===== config.mk =====
export PLATFORM = ihp-sg13g2
export DESIGN_NAME = phase_sequencer_flat
export DESIGN_NICKNAME = d
export VERILOG_FILES = /design/src/rtl/cpu_pkg.sv /design/src/rtl/phase_sequencer_if.sv /design/src/rtl/stall_watchdog.sv /design/src/rtl/phase_sequencer.sv /design/src/flat_wrapper.sv
export SDC_FILE = /design/constraint.sdc
export NUM_CORES = 1
export LEC_CHECK = 0
export BUFFER_PORTS_ARGS = -buffer_cell sg13g2_buf_4
export CORE_UTILIZATION = 40
export DETAILED_ROUTE_END_ITERATION = 8
export REMOVE_ABC_BUFFERS = 1
export SKIP_CTS_REPAIR_TIMING = 1
export SLEW_MARGIN = 20
export SYNTH_ARGS = -nofsm -noshare
export SYNTH_HDL_FRONTEND = slang
export SYNTH_SLANG_ARGS = --single-unit
export TNS_END_PERCENT = 30

===== constraint.sdc =====
create_clock -name i_CLOCK -period 1.3 [get_ports i_CLOCK]
set_clock_uncertainty 0.15 [all_clocks]
set_input_delay 0.26 -clock i_CLOCK [delete_from_list [all_inputs] [get_ports i_CLOCK]]
set_output_delay 0.26 -clock i_CLOCK [all_outputs]
set_load 0.03 [all_outputs]

===== src/rtl/cpu_pkg.sv =====
// Shared CPU phase encoding used by the sequencer,
// register-load logic and memory muxes.
package cpu_pkg;

  typedef enum logic [1:0] {
    ST_HALTED  = 2'd0,
    ST_FETCH   = 2'd1,
    ST_OPERAND = 2'd2,
    ST_EXECUTE = 2'd3
  } phase_t;

  localparam int unsigned PHASES = 3;

  function automatic logic is_active(phase_t s);
    return s != ST_HALTED;
  endfunction

endpackage


===== src/rtl/phase_sequencer_if.sv =====
// Memory/debug inputs and phase strobe outputs
// exchanged between the sequencer and the CPU datapath.
interface phase_sequencer_if #(
  parameter int P_CNT_W = 16
);
  import cpu_pkg::*;

  logic               i_MEMREADY;
  logic               i_HALT;
  logic               i_RUN;
  logic               i_STEP;
  logic               o_CYCLEX;
  logic               o_CYCLEY;
  logic               o_CYCLEZ;
  logic [1:0]         o_STATE;
  logic               o_HALTED;
  logic               o_FAULT;
  logic [P_CNT_W-1:0] o_INSTRET;

  modport master (
    output i_MEMREADY, i_HALT, i_RUN, i_STEP,
    input  o_CYCLEX, o_CYCLEY, o_CYCLEZ,
    input  o_STATE, o_HALTED, o_FAULT, o_INSTRET
  );

  modport slave (
    input  i_MEMREADY, i_HALT, i_RUN, i_STEP,
    output o_CYCLEX, o_CYCLEY, o_CYCLEZ,
    output o_STATE, o_HALTED, o_FAULT, o_INSTRET
  );

endinterface


===== src/rtl/stall_watchdog.sv =====
// Saturating count of consecutive stalled cycles;
// flags the edge on which the count reaches the limit.
module stall_watchdog #(
  parameter int P_TIMEOUT = 255
) (
  input  logic clk_i,
  input  logic rst_ni,
  input  logic clr_i,
  input  logic inc_i,
  output logic expired_o
);

  localparam bit EN = P_TIMEOUT > 0;
  localparam int W =
    EN ? $clog2(P_TIMEOUT + 1) : 1;
  localparam int LAST_I =
    EN ? P_TIMEOUT - 1 : 0;
  localparam logic [W-1:0] LIM  = W'(P_TIMEOUT);
  localparam logic [W-1:0] LAST = W'(LAST_I);

  logic [W-1:0] cnt_q;
  logic [W-1:0] cnt_d;

  always_comb begin
    cnt_d = cnt_q;
    if (clr_i)
      cnt_d = '0;
    else if (inc_i && cnt_q != LIM)
      cnt_d = cnt_q + W'(1);
  end

  // Fires on the edge that would bring the count to the limit.
  assign expired_o =
    EN && inc_i && !clr_i && (cnt_q >= LAST);

  always_ff @(posedge clk_i or negedge rst_ni) begin
    if (!rst_ni)
      cnt_q <= '0;
    else
      cnt_q <= cnt_d;
  end

endmodule


===== src/rtl/phase_sequencer.sv =====
// Fetch/operand/execute phase FSM with memory stalls,
// halt/run/step debug control and retired counter.
module phase_sequencer
  import cpu_pkg::*;
#(
  parameter int P_CNT_W        = 16,
  parameter int P_TIMEOUT      = 255,
  parameter bit P_START_HALTED = 1'b0
) (
  input  logic               i_CLOCK,
  input  logic               i_RESET_N,
  phase_sequencer_if.slave   bus
);

  localparam phase_t ST_RST =
    P_START_HALTED ? ST_HALTED : ST_FETCH;

  phase_t             state_q;
  logic               x_q;
  logic               y_q;
  logic               z_q;
  logic               fault_q;
  logic               step_q;
  logic [P_CNT_W-1:0] instret_q;

  logic active;
  logic wd_clr;
  logic wd_inc;
  logic expired;

  assign active = is_active(state_q);
  assign wd_clr = !active || bus.i_MEMREADY;
  assign wd_inc = active && !bus.i_MEMREADY;

  stall_watchdog #(
    .P_TIMEOUT (P_TIMEOUT)
  ) u_wd (
    .clk_i     (i_CLOCK),
    .rst_ni    (i_RESET_N),
    .clr_i     (wd_clr),
    .inc_i     (wd_inc),
    .expired_o (expired)
  );

  always_ff @(posedge i_CLOCK or negedge i_RESET_N) begin
    if (!i_RESET_N) begin
      state_q   <= ST_RST;
      x_q       <= 1'b0;
      y_q       <= 1'b0;
      z_q       <= 1'b0;
      fault_q   <= 1'b0;
      step_q    <= 1'b0;
      instret_q <= '0;
    end else begin
      x_q <= 1'b0;
      y_q <= 1'b0;
      z_q <= 1'b0;
      if (expired) begin
        // Aborted instruction is dropped; RUN restarts at fetch.
        state_q <= ST_HALTED;
        fault_q <= 1'b1;
        step_q  <= 1'b0;
      end else begin
        unique case (state_q)
          ST_HALTED: begin
            if (bus.i_RUN) begin
              if (!bus.i_HALT) begin
                state_q <= ST_FETCH;
                fault_q <= 1'b0;
                step_q  <= 1'b0;
              end
            end else if (bus.i_STEP) begin
              state_q <= ST_FETCH;
              step_q  <= 1'b1;
            end
          end
          ST_FETCH: begin
            if (bus.i_MEMREADY) begin
              state_q <= ST_OPERAND;
              x_q     <= 1'b1;
            end
          end
          ST_OPERAND: begin
            if (bus.i_MEMREADY) begin
              state_q <= ST_EXECUTE;
              y_q     <= 1'b1;
            end
          end
          ST_EXECUTE: begin
            if (bus.i_MEMREADY) begin
              z_q       <= 1'b1;
              instret_q <= instret_q + P_CNT_W'(1);
              step_q    <= 1'b0;
              state_q   <= (bus.i_HALT || step_q)
                         ? ST_HALTED : ST_FETCH;
            end
          end
          default: state_q <= ST_HALTED;
        endcase
      end
    end
  end

  assign bus.o_CYCLEX  = x_q;
  assign bus.o_CYCLEY  = y_q;
  assign bus.o_CYCLEZ  = z_q;
  assign bus.o_STATE   = state_q;
  assign bus.o_HALTED  = (state_q == ST_HALTED);
  assign bus.o_FAULT   = fault_q;
  assign bus.o_INSTRET = instret_q;

endmodule


===== src/flat_wrapper.sv =====
// flat-port wrapper written by rule: the top's interface ports become plain ports
module phase_sequencer_flat import cpu_pkg::*;
#(
  parameter int P_CNT_W        = 16,
  parameter int P_TIMEOUT      = 255,
  parameter bit P_START_HALTED = 1'b0
)
  (i_CLOCK, i_RESET_N, bus_i_MEMREADY, bus_i_HALT, bus_i_RUN, bus_i_STEP, bus_o_CYCLEX, bus_o_CYCLEY, bus_o_CYCLEZ, bus_o_STATE, bus_o_HALTED, bus_o_FAULT, bus_o_INSTRET);
  phase_sequencer_if #(.P_CNT_W(P_CNT_W)) bus_i ();
  input  logic i_CLOCK;
  input  logic i_RESET_N;
  input wire logic [$bits(bus_i.i_MEMREADY)-1:0] bus_i_MEMREADY;
  input wire logic [$bits(bus_i.i_HALT)-1:0] bus_i_HALT;
  input wire logic [$bits(bus_i.i_RUN)-1:0] bus_i_RUN;
  input wire logic [$bits(bus_i.i_STEP)-1:0] bus_i_STEP;
  output wire logic [$bits(bus_i.o_CYCLEX)-1:0] bus_o_CYCLEX;
  output wire logic [$bits(bus_i.o_CYCLEY)-1:0] bus_o_CYCLEY;
  output wire logic [$bits(bus_i.o_CYCLEZ)-1:0] bus_o_CYCLEZ;
  output wire logic [$bits(bus_i.o_STATE)-1:0] bus_o_STATE;
  output wire logic [$bits(bus_i.o_HALTED)-1:0] bus_o_HALTED;
  output wire logic [$bits(bus_i.o_FAULT)-1:0] bus_o_FAULT;
  output wire logic [$bits(bus_i.o_INSTRET)-1:0] bus_o_INSTRET;
  assign bus_i.i_MEMREADY = bus_i_MEMREADY;
  assign bus_i.i_HALT = bus_i_HALT;
  assign bus_i.i_RUN = bus_i_RUN;
  assign bus_i.i_STEP = bus_i_STEP;
  assign bus_o_CYCLEX = bus_i.o_CYCLEX;
  assign bus_o_CYCLEY = bus_i.o_CYCLEY;
  assign bus_o_CYCLEZ = bus_i.o_CYCLEZ;
  assign bus_o_STATE = bus_i.o_STATE;
  assign bus_o_HALTED = bus_i.o_HALTED;
  assign bus_o_FAULT = bus_i.o_FAULT;
  assign bus_o_INSTRET = bus_i.o_INSTRET;
  phase_sequencer #(.P_CNT_W(P_CNT_W), .P_TIMEOUT(P_TIMEOUT), .P_START_HALTED(P_START_HALTED)) u_core (.i_CLOCK(i_CLOCK), .i_RESET_N(i_RESET_N), .bus(bus_i));
endmodule

==> impl_metrics.prom, run 1 <==
# TYPE chip_impl_metric gauge
chip_impl_info{name="outcome",value="completed"} 1
chip_impl_metric{name="timing.critical_path.slowest_cell_delay",unit="ns"} 0.21
chip_impl_metric{name="fp.dieW",unit="µm"} 114
chip_impl_metric{name="dp.final_hpwl",unit="µm"} 3180
chip_impl_metric{name="coreArea",unit="µm²"} 5950
chip_impl_metric{name="die_area",unit="µm²"} 13000
chip_impl_info{name="grt_setup_unrepaired",value="no"} 1
chip_impl_metric{name="metal4_usage",unit="%"} 0
chip_impl_metric{name="routed_metal4_length",unit="µm"} 14
chip_impl_metric{name="layout.cells.non_filler",unit=""} 180
chip_impl_metric{name="static_power_due_to_leakage",unit="nW"} 193
chip_impl_metric{name="design.portCount",unit=""} 29
chip_impl_metric{name="floorplan.tapcells",unit=""} 0
chip_impl_info{name="tritoncts",value="built"} 1
chip_impl_metric{name="setup_viol_count_final",unit=""} 0
chip_impl_info{name="most_numerous_cell_types_in_the_synthesized_netlist",value="sg13g2_dfrbpq_1 (31), sg13g2_nand2_1 (14), sg13g2_xnor2_1 (13), sg13g2_nor2_1 (8), sg13g2_nor2b_1 (7)"} 1
chip_impl_info{name="critPathTopFamily",value="simple AND/OR/NAND/NOR gates"} 1
chip_impl_metric{name="grt_pass1_wl",unit="µm"} 6550
chip_impl_info{name="ctsRootBufferMaster",value="sg13g2_buf_4"} 1
chip_impl_metric{name="gr_usage_total",unit="%"} 4.70
chip_impl_metric{name="cp.required",unit="ns"} 1.24
chip_impl_metric{name="metal3RoutedLength",unit="µm"} 1910
chip_impl_metric{name="worst_tran_pin_value",unit="ns"} 0.243
chip_impl_metric{name="timing.final.max_slew_violations",unit=""} 0
chip_impl_metric{name="final.setup.worst_slack",unit="ns"} 0.115
chip_impl_metric{name="layout-area-overhead-vs-synth",unit="%"} 26.4
chip_impl_metric{name="largest_net_degree_at_the_start_of_global_routing",unit=""} 9
chip_impl_metric{name="post_route_cells_drive_above_1_share",unit="%"} 22.2
chip_impl_metric{name="clkLatencyLatePin",unit="ns"} 0.21
chip_impl_metric{name="dpl_worst_slack",unit="ns"} -0.0324
chip_impl_info{name="timing.setup.critical_path_class",value="reg2reg"} 1
chip_impl_metric{name="gp_congestion",unit=""} 0.521
chip_impl_metric{name="library_cells_used_by_synthesis",unit=""} 24
chip_impl_metric{name="clock_sink_count",unit=""} 31
chip_impl_metric{name="dp.cells",unit=""} 170
chip_impl_metric{name="h_tree_levels",unit=""} 3
chip_impl_metric{name="vdd.ir_drop.worst",unit="µV"} 4500
chip_impl_metric{name="fmax",unit="GHz"} 0.844
chip_impl_metric{name="fanout_violations",unit=""} 0
chip_impl_metric{name="clk_path_buf_depth",unit=""} 2
chip_impl_metric{name="multiInputGateArea",unit="µm²"} 951
chip_impl_metric{name="metal2_length",unit="µm"} 2070
chip_impl_metric{name="worst-path-buf-inv",unit=""} 1
chip_impl_metric{name="grt-ovfl-total",unit=""} 0
chip_impl_metric{name="synth_top_area_share",unit="%"} 60.7
chip_impl_metric{name="sequential_cell_area",unit="µm²"} 1520
chip_impl_metric{name="global_route.usage.metal2",unit="%"} 10.9
chip_impl_metric{name="detail_route.wirelength",unit="µm"} 3980
chip_impl_metric{name="fillers",unit=""} 335
chip_impl_metric{name="synthMuxAreaShare",unit="%"} 1.45
chip_impl_info{name="cell_type_contributing_the_most_total_cell_area_after_synthesis",value="sg13g2_dfrbpq_1"} 1
chip_impl_metric{name="drt_drc_violations_left",unit=""} 0
chip_impl_metric{name="count_of_endpoints_failing_hold_in_the_final_timing_report",unit=""} 0
chip_impl_metric{name="die_y",unit="µm"} 114
chip_impl_metric{name="period_share",unit="%"} 91.1
chip_impl_info{name="synth_ff_type",value="sg13g2_dfrbpq_1"} 1
chip_impl_metric{name="clkSlewWorstSetupHoldPaths",unit="ns"} 0.04
chip_impl_metric{name="detailedRoute.firstIterationViolations",unit=""} 25
chip_impl_metric{name="route.antenna.remaining_nets",unit=""} 0
chip_impl_info{name="timing.critical_path.cells",value="nand4_1, nor3_2, buf_1, nand3_1, xnor2_1"} 1
chip_impl_metric{name="yosys_warnings",unit=""} 1
chip_impl_metric{name="post_synthesis_xor_xnor_area_fraction",unit="%"} 10.4
chip_impl_metric{name="synth.yosys.seq_area_share",unit="%"} 60.7
chip_impl_metric{name="timing.slew.headroom",unit="%"} 90.3
chip_impl_metric{name="post_synthesis_compound_gate_area_fraction",unit="%"} 4.14
chip_impl_metric{name="placement_rows",unit=""} 20
chip_impl_metric{name="final_layout_net_count",unit=""} 187
chip_impl_metric{name="critPathMaxFanout",unit=""} 6
chip_impl_metric{name="initial_core_util",unit="%"} 42.0
chip_impl_metric{name="number_of_register_bits_inferred_by_synthesis",unit=""} 31
chip_impl_info{name="endpoint_kind",value="flip-flop"} 1
chip_impl_info{name="worstHoldPathType",value="in2async"} 1
chip_impl_metric{name="antenna_cells",unit=""} 0
chip_impl_metric{name="first_global_vias",unit=""} 1119
chip_impl_metric{name="portBuffers",unit=""} 28
chip_impl_metric{name="cellPowerDensity",unit="nW/µm²"} 840
chip_impl_info{name="synth_comb_area_leader",value="simple AND/OR/NAND/NOR gates"} 1
chip_impl_metric{name="via_per_inst",unit=""} 5.70
chip_impl_info{name="cpMaxStageDelayCell",value="sg13g2_dfrbpq_1"} 1
chip_impl_metric{name="metal3_usage_grt",unit="%"} 8.19
chip_impl_info{name="yosys.cell_count.top_type",value="sg13g2_dfrbpq_1"} 1
chip_impl_metric{name="drt_pre_antenna_iters",unit=""} 4
chip_impl_info{name="post_synth_main_area_contributors",value="sg13g2_dfrbpq_1 (61%), sg13g2_xnor2_1 (7.5%), sg13g2_nand2_1 (4.1%)"} 1
chip_impl_metric{name="final_period_minus_worst_setup_slack",unit="ns"} 1.18
chip_impl_metric{name="post_synth_and_or_nand_nor_area_fraction",unit="%"} 22.0
chip_impl_metric{name="number_of_buffers_created_by_cts",unit=""} 9
chip_impl_info{name="top_usage_layer",value="Metal2"} 1
chip_impl_metric{name="postSynthAreaPerCell",unit="µm²"} 19.8
chip_impl_metric{name="vias",unit=""} 1026
chip_impl_metric{name="grt_antenna_before_repair",unit=""} 0
chip_impl_metric{name="post_synth_instance_area",unit="µm²"} 2500
chip_impl_info{name="startpoint_type",value="flip-flop"} 1
chip_impl_metric{name="postSynthCellCount",unit=""} 126
chip_impl_metric{name="post_drt_wl_per_cell",unit="µm"} 22.1
chip_impl_metric{name="max_cap_viol_count",unit=""} 0
chip_impl_metric{name="arrival",unit="ns"} 1.13
==> where the power goes <==
| group | internal (mW) | switching (mW) | total, mW |
|---|---|---|---|
| logic | 0.273 | 0.336 | 0.609 |
| clock network | 0.255 | 0.209 | 0.464 |
| registers | 1.51 | 0.0691 | 1.58 |
| total | 2.04 | 0.615 | 2.66 |
==> final timing paths <==
path | startpoint | to | slack [ns] | cells after the start
max | u_core.bus.o_STATE[1] | u_core.bus.o_INSTRET[8] | 0.12 | 5
min | i_RESET_N | u_core.bus.o_CYCLEZ | 0.09 | 1
max reg2reg | u_core.bus.o_STATE[1] | u_core.bus.o_INSTRET[8] | 0.12 | 5
min reg2reg | u_core.bus.o_INSTRET[15] | u_core.bus.o_INSTRET[15] | 0.13 | 1
max in group asynchronous | i_RESET_N | u_core.bus.o_INSTRET[6] | 0.55 | 3
min in group i_CLOCK | u_core.bus.o_INSTRET[15] | u_core.bus.o_INSTRET[15] | 0.13 | 1
==> cells in the final DEF (no fill, tap or decap) <==
cell type / synthesis / final
sg13g2_buf_4: 0 / 37
sg13g2_dfrbpq_1: 31 / 31
sg13g2_buf_1: 0 / 15
sg13g2_nand2_1: 14 / 14
sg13g2_xnor2_1: 13 / 13
sg13g2_nor2_1: 8 / 8
sg13g2_nor2b_1: 7 / 7
sg13g2_and2_1: 6 / 6
sg13g2_inv_1: 4 / 5
sg13g2_nand4_1: 5 / 5
sg13g2_a21oi_1: 5 / 5
sg13g2_nor3_1: 5 / 5
sg13g2_xor2_1: 5 / 5
sg13g2_nand3_1: 4 / 4
sg13g2_and4_1: 3 / 3
sg13g2_nand3b_1: 2 / 2
sg13g2_nand2b_1: 2 / 2
sg13g2_mux2_1: 2 / 2
sg13g2_a21o_1: 2 / 2
sg13g2_o21ai_1: 2 / 2
sg13g2_buf_2: 1 / 2
sg13g2_nor3_2: 1 / 1
sg13g2_or2_1: 1 / 1
sg13g2_nor4_1: 1 / 1
sg13g2_and3_1: 1 / 1
sg13g2_a221oi_1: 1 / 1
==> metrics by stage <==
| step | TNS (ns) | utilization [%] | power [mW] | area, µm² | hold WS (ns) |
|---|---|---|---|---|---|
| floorplan | -0.0289 | - | 1.92 | 2490 | 0.128 |
| global placement | 0 | 50.7 | 2.21 | 3020 | 0.126 |
| detailed placement | -0.0378 | 50.8 | 2.22 | 3020 | 0.130 |
| CTS | 0 | 53.1 | 2.68 | 3160 | 0.0855 |
| global route | 0 | 53.1 | 2.78 | 3160 | 0.0763 |
| finish | 0 | 53.1 | 2.66 | 3160 | 0.0911 |
==> state kept, by name, summed over array words and instances, names as in the netlist <==
signal and cells:
u_core.bus.o_CYCLEX 1, u_core.bus.o_CYCLEY 1, u_core.bus.o_CYCLEZ 1, u_core.bus.o_FAULT 1, u_core.bus.o_INSTRET 16, u_core.bus.o_STATE 2
u_core.step_q 1, u_core.u_wd.cnt_q 8
==> layer usage <==
| layer | share of wire (%) | vias up |
|---|---|---|
| Metal5 | 0 | - |
| Metal2 | 52 | 458 |
| Metal4 | 0.35 | 0 |
| Metal1 | - | 562 |
| Metal3 | 48 | 6 |
==> area by class of cell <==
class	count	area share [%]
Clock inverter	1	0.172
Clock buffer	9	4.13
Sequential cell	31	48.0
Timing Repair Buffer	45	16.9
Inverter	4	0.689
Multi-Input combinational cell	90	30.1
==> cells by family (layout without fill, tap and decap cells) <==
family	count (synthesis)	after routing
xor gates and xnor gates	18	18
buffers and inverters	5	59
AOI/OAI and AO/OA	10	10
and+or+nand+nor	60	60
muxes	2	2
DFF	31	31
Note: power is estimated with default switching activity, not from simulation.
==> inputs of run 2 (changes only) <==
Settings changed: BUFFER_PORTS_ARGS -buffer_cell sg13g2_buf_4 to not set, DONT_BUFFER_PORTS set to 1.
Clock period 1.3 ns to 1.4 ns, I/O delays scaled along.
==> run 2 against run 1 <==
The run now ends with max-fanout violations unresolved. Hold slack lost 0.074 ns. Non-clock buffer count shrank 29. Core utilization shrank 6.7 points. Global-route usage shrank 0.16 points. Cell count shrank 16%. Register-to-register slack is essentially flat.
==> impl_metrics.prom, run 2 (synthesis results as in run 1) <==
# TYPE chip_impl_metric gauge
chip_impl_metric{name="final_layout_net_count",unit=""} 158
chip_impl_metric{name="h_tree_levels",unit=""} 3
chip_impl_metric{name="number_of_flip_flops_in_the_largest_register",unit=""} 16
chip_impl_info{name="grt_setup_unrepaired",value="no"} 1
chip_impl_info{name="outcome",value="complete, but fails checks"} 1
chip_impl_info{name="tritoncts",value="built"} 1
chip_impl_metric{name="vias",unit=""} 931
chip_impl_info{name="ctsRootBufferMaster",value="sg13g2_buf_4"} 1
chip_impl_metric{name="sequentialPowerShare",unit="%"} 64.8
chip_impl_metric{name="drt_pre_antenna_iters",unit=""} 4
chip_impl_info{name="endpoint_kind",value="flip-flop"} 1
chip_impl_metric{name="arrival",unit="ns"} 1.22
chip_impl_metric{name="dp.final_hpwl",unit="µm"} 2920
chip_impl_metric{name="post_drt_wl_per_cell",unit="µm"} 26.2
chip_impl_metric{name="cellPowerDensity",unit="nW/µm²"} 840
chip_impl_metric{name="critPathMaxFanout",unit=""} 8
chip_impl_metric{name="die_y",unit="µm"} 114
chip_impl_metric{name="max_cap_viol_count",unit=""} 0
chip_impl_metric{name="gp_congestion",unit=""} 0.507
chip_impl_metric{name="route.antenna.remaining_nets",unit=""} 0
chip_impl_metric{name="reg2reg_setup_slack",unit="ns"} 0.12
chip_impl_metric{name="vdd.ir_drop.worst",unit="µV"} 16200
chip_impl_metric{name="clkSlewWorstSetupHoldPaths",unit="ns"} 0.04
chip_impl_metric{name="grt-ovfl-total",unit=""} 0
chip_impl_info{name="top_usage_layer",value="Metal2"} 1
chip_impl_info{name="timing.critical_path.cells",value="nand4_1, nor3_2, buf_1, nand2_1, xnor2_1"} 1
chip_impl_metric{name="metal3_usage_grt",unit="%"} 7.65
chip_impl_info{name="startpoint_type",value="flip-flop"} 1
chip_impl_metric{name="cp.required",unit="ns"} 1.34
chip_impl_metric{name="design.portCount",unit=""} 29
chip_impl_metric{name="timing.slew.headroom",unit="%"} 89.1
chip_impl_info{name="worstHoldPathType",value="in2async"} 1
chip_impl_metric{name="die_area",unit="µm²"} 13000
chip_impl_metric{name="detail_route.wirelength",unit="µm"} 3950
chip_impl_info{name="timing.setup.critical_path_class",value="reg2reg"} 1
chip_impl_metric{name="via_per_inst",unit=""} 6.17
chip_impl_info{name="layout.cells.most_common_list",value="sg13g2_dfrbpq_1 (31), sg13g2_nand2_1 (14), sg13g2_xnor2_1 (13), sg13g2_buf_1 (13), sg13g2_buf_4 (9)"} 1
chip_impl_info{name="most_frequent_standard_cell_in_the_layout_excluding_fill_and_tap_cells",value="sg13g2_dfrbpq_1"} 1
chip_impl_metric{name="antenna_cells",unit=""} 0
chip_impl_metric{name="clockPowerShare",unit="%"} 18.4
chip_impl_metric{name="fmax",unit="GHz"} 0.780
chip_impl_metric{name="post_route_cells_drive_above_1_share",unit="%"} 7.28
chip_impl_metric{name="clkLatencyLatePin",unit="ns"} 0.21
chip_impl_metric{name="number_of_buffers_created_by_cts",unit=""} 9
chip_impl_metric{name="final_period_minus_worst_setup_slack",unit="ns"} 1.28
chip_impl_metric{name="coreArea",unit="µm²"} 5950
chip_impl_metric{name="drt_drc_violations_left",unit=""} 0
chip_impl_metric{name="layout-area-overhead-vs-synth",unit="%"} 10.5
chip_impl_metric{name="period_share",unit="%"} 91.6
chip_impl_metric{name="grt_antenna_before_repair",unit=""} 0
chip_impl_metric{name="floorplan.tapcells",unit=""} 0
chip_impl_metric{name="fp.dieW",unit="µm"} 114
chip_impl_metric{name="static_power_due_to_leakage",unit="nW"} 210
chip_impl_metric{name="placement_rows",unit=""} 20
chip_impl_metric{name="power_frac_comb",unit="%"} 16.8
chip_impl_metric{name="fanout_violations",unit=""} 1
chip_impl_metric{name="metal4_usage",unit="%"} 0
chip_impl_metric{name="setup_viol_count_final",unit=""} 0
chip_impl_metric{name="clk_path_buf_depth",unit=""} 2
chip_impl_info{name="failed_checks",value="max-fanout violations"} 1
chip_impl_metric{name="detailedRoute.firstIterationViolations",unit=""} 53
chip_impl_metric{name="portBuffers",unit=""} 0
chip_impl_metric{name="gr_usage_total",unit="%"} 4.54
chip_impl_metric{name="power.switching",unit="µW"} 547
chip_impl_metric{name="fillers",unit=""} 349
chip_impl_metric{name="worst_tran_pin_value",unit="ns"} 0.273
chip_impl_metric{name="totalNegativeSetupSlack",unit="ns"} 0
chip_impl_metric{name="largest_net_degree_at_the_start_of_global_routing",unit=""} 32
chip_impl_metric{name="count_of_endpoints_failing_hold_in_the_final_timing_report",unit=""} 0
chip_impl_metric{name="final.setup.worst_slack",unit="ns"} 0.118
chip_impl_metric{name="initial_core_util",unit="%"} 42.0
chip_impl_metric{name="dpl_worst_slack",unit="ns"} 0.0627
chip_impl_metric{name="timing.critical_path.slowest_cell_delay",unit="ns"} 0.26
chip_impl_metric{name="first_global_vias",unit=""} 971
chip_impl_metric{name="cell_internal_pwr",unit="mW"} 1.77
chip_impl_info{name="cpMaxStageDelayCell",value="sg13g2_nor3_2"} 1
chip_impl_metric{name="grt_pass1_wl",unit="µm"} 6240
chip_impl_metric{name="global_route.usage.metal2",unit="%"} 10.8
chip_impl_metric{name="timing.final.max_slew_violations",unit=""} 0
chip_impl_metric{name="clock_sink_count",unit=""} 31
chip_impl_metric{name="swShare",unit="%"} 23.5
run 2: changes by cell type in the layout (fill, tap and decap cells not counted):
| cell | change |
|---|---|
| sg13g2_buf_4 | -28 |
| sg13g2_buf_1 | -2 |
| sg13g2_dlygate4sd3_1 | +2 |
| sg13g2_buf_2 | -1 |
run 2: through the flow:
stage	power (mW)	cell area, µm²	utilization, %	hold WS, ns	std cells
2_1_floorplan	1.78	2490	-	0.128	125
3_3_place_gp	1.88	2590	43.6	0.147	139
3_5_place_dp	1.90	2590	43.6	0.150	139
4_1_cts	2.33	2730	45.9	0.0137	149
5_1_grt	2.43	2760	46.4	0.00518	151
6_report	2.32	2760	46.4	0.0169	151
run 2: final cells by class:
type / count / area [µm²] / area share (%)
inverters: 4 / 21.8 / 0.788
flip-flops and latches: 31 / 1520 / 55.0
multi-input cells: 90 / 951 / 34.4
clock buffers: 9 / 131 / 4.73
repair buffers: 16 / 136 / 4.92
clock inverters: 1 / 5.44 / 0.197
run 2: worst max-delay path, delay by kind of cell, from the launching register on:
family                 cells  cell delay (ns)
XOR/XNOR                   1             0.11
buffers and inverters      1             0.16
flip-flops                 1             0.19
AND/OR/NAND/NOR            3             0.56
run 2: path summary, 6_finish.rpt:
path | from | end | depth (start not counted)
max | u_core.bus.o_INSTRET[2] | u_core.bus.o_INSTRET[7] | 5
min | i_RESET_N | u_core.u_wd.cnt_q[7] | 0
max reg2reg | u_core.bus.o_INSTRET[2] | u_core.bus.o_INSTRET[7] | 5
min reg2reg | u_core.u_wd.cnt_q[7] | u_core.u_wd.cnt_q[7] | 2
max in group asynchronous | i_RESET_N | u_core.bus.o_CYCLEX | 1
min in group i_CLOCK | bus_i_MEMREADY | u_core.bus.o_CYCLEY | 2
run 2: layer usage:
layer	part of all wire (%)	wire, µm	vias to the layer above
Metal1	-	-	503
Metal2	54	2110	416
Metal3	46	1800	12
Metal4	0.89	35	0
Metal5	0	0	-
run 2: power by group through the flow:
stage / clock network (mW) / registers [mW] / logic (mW)
final: 0.428 / 1.50 / 0.390
after CTS: 0.445 / 1.50 / 0.384
after floorplan: 0 / 1.60 / 0.187
after global placement: 0 / 1.51 / 0.373
after detailed placement: 0 / 1.52 / 0.381
after global routing: 0.485 / 1.52 / 0.425
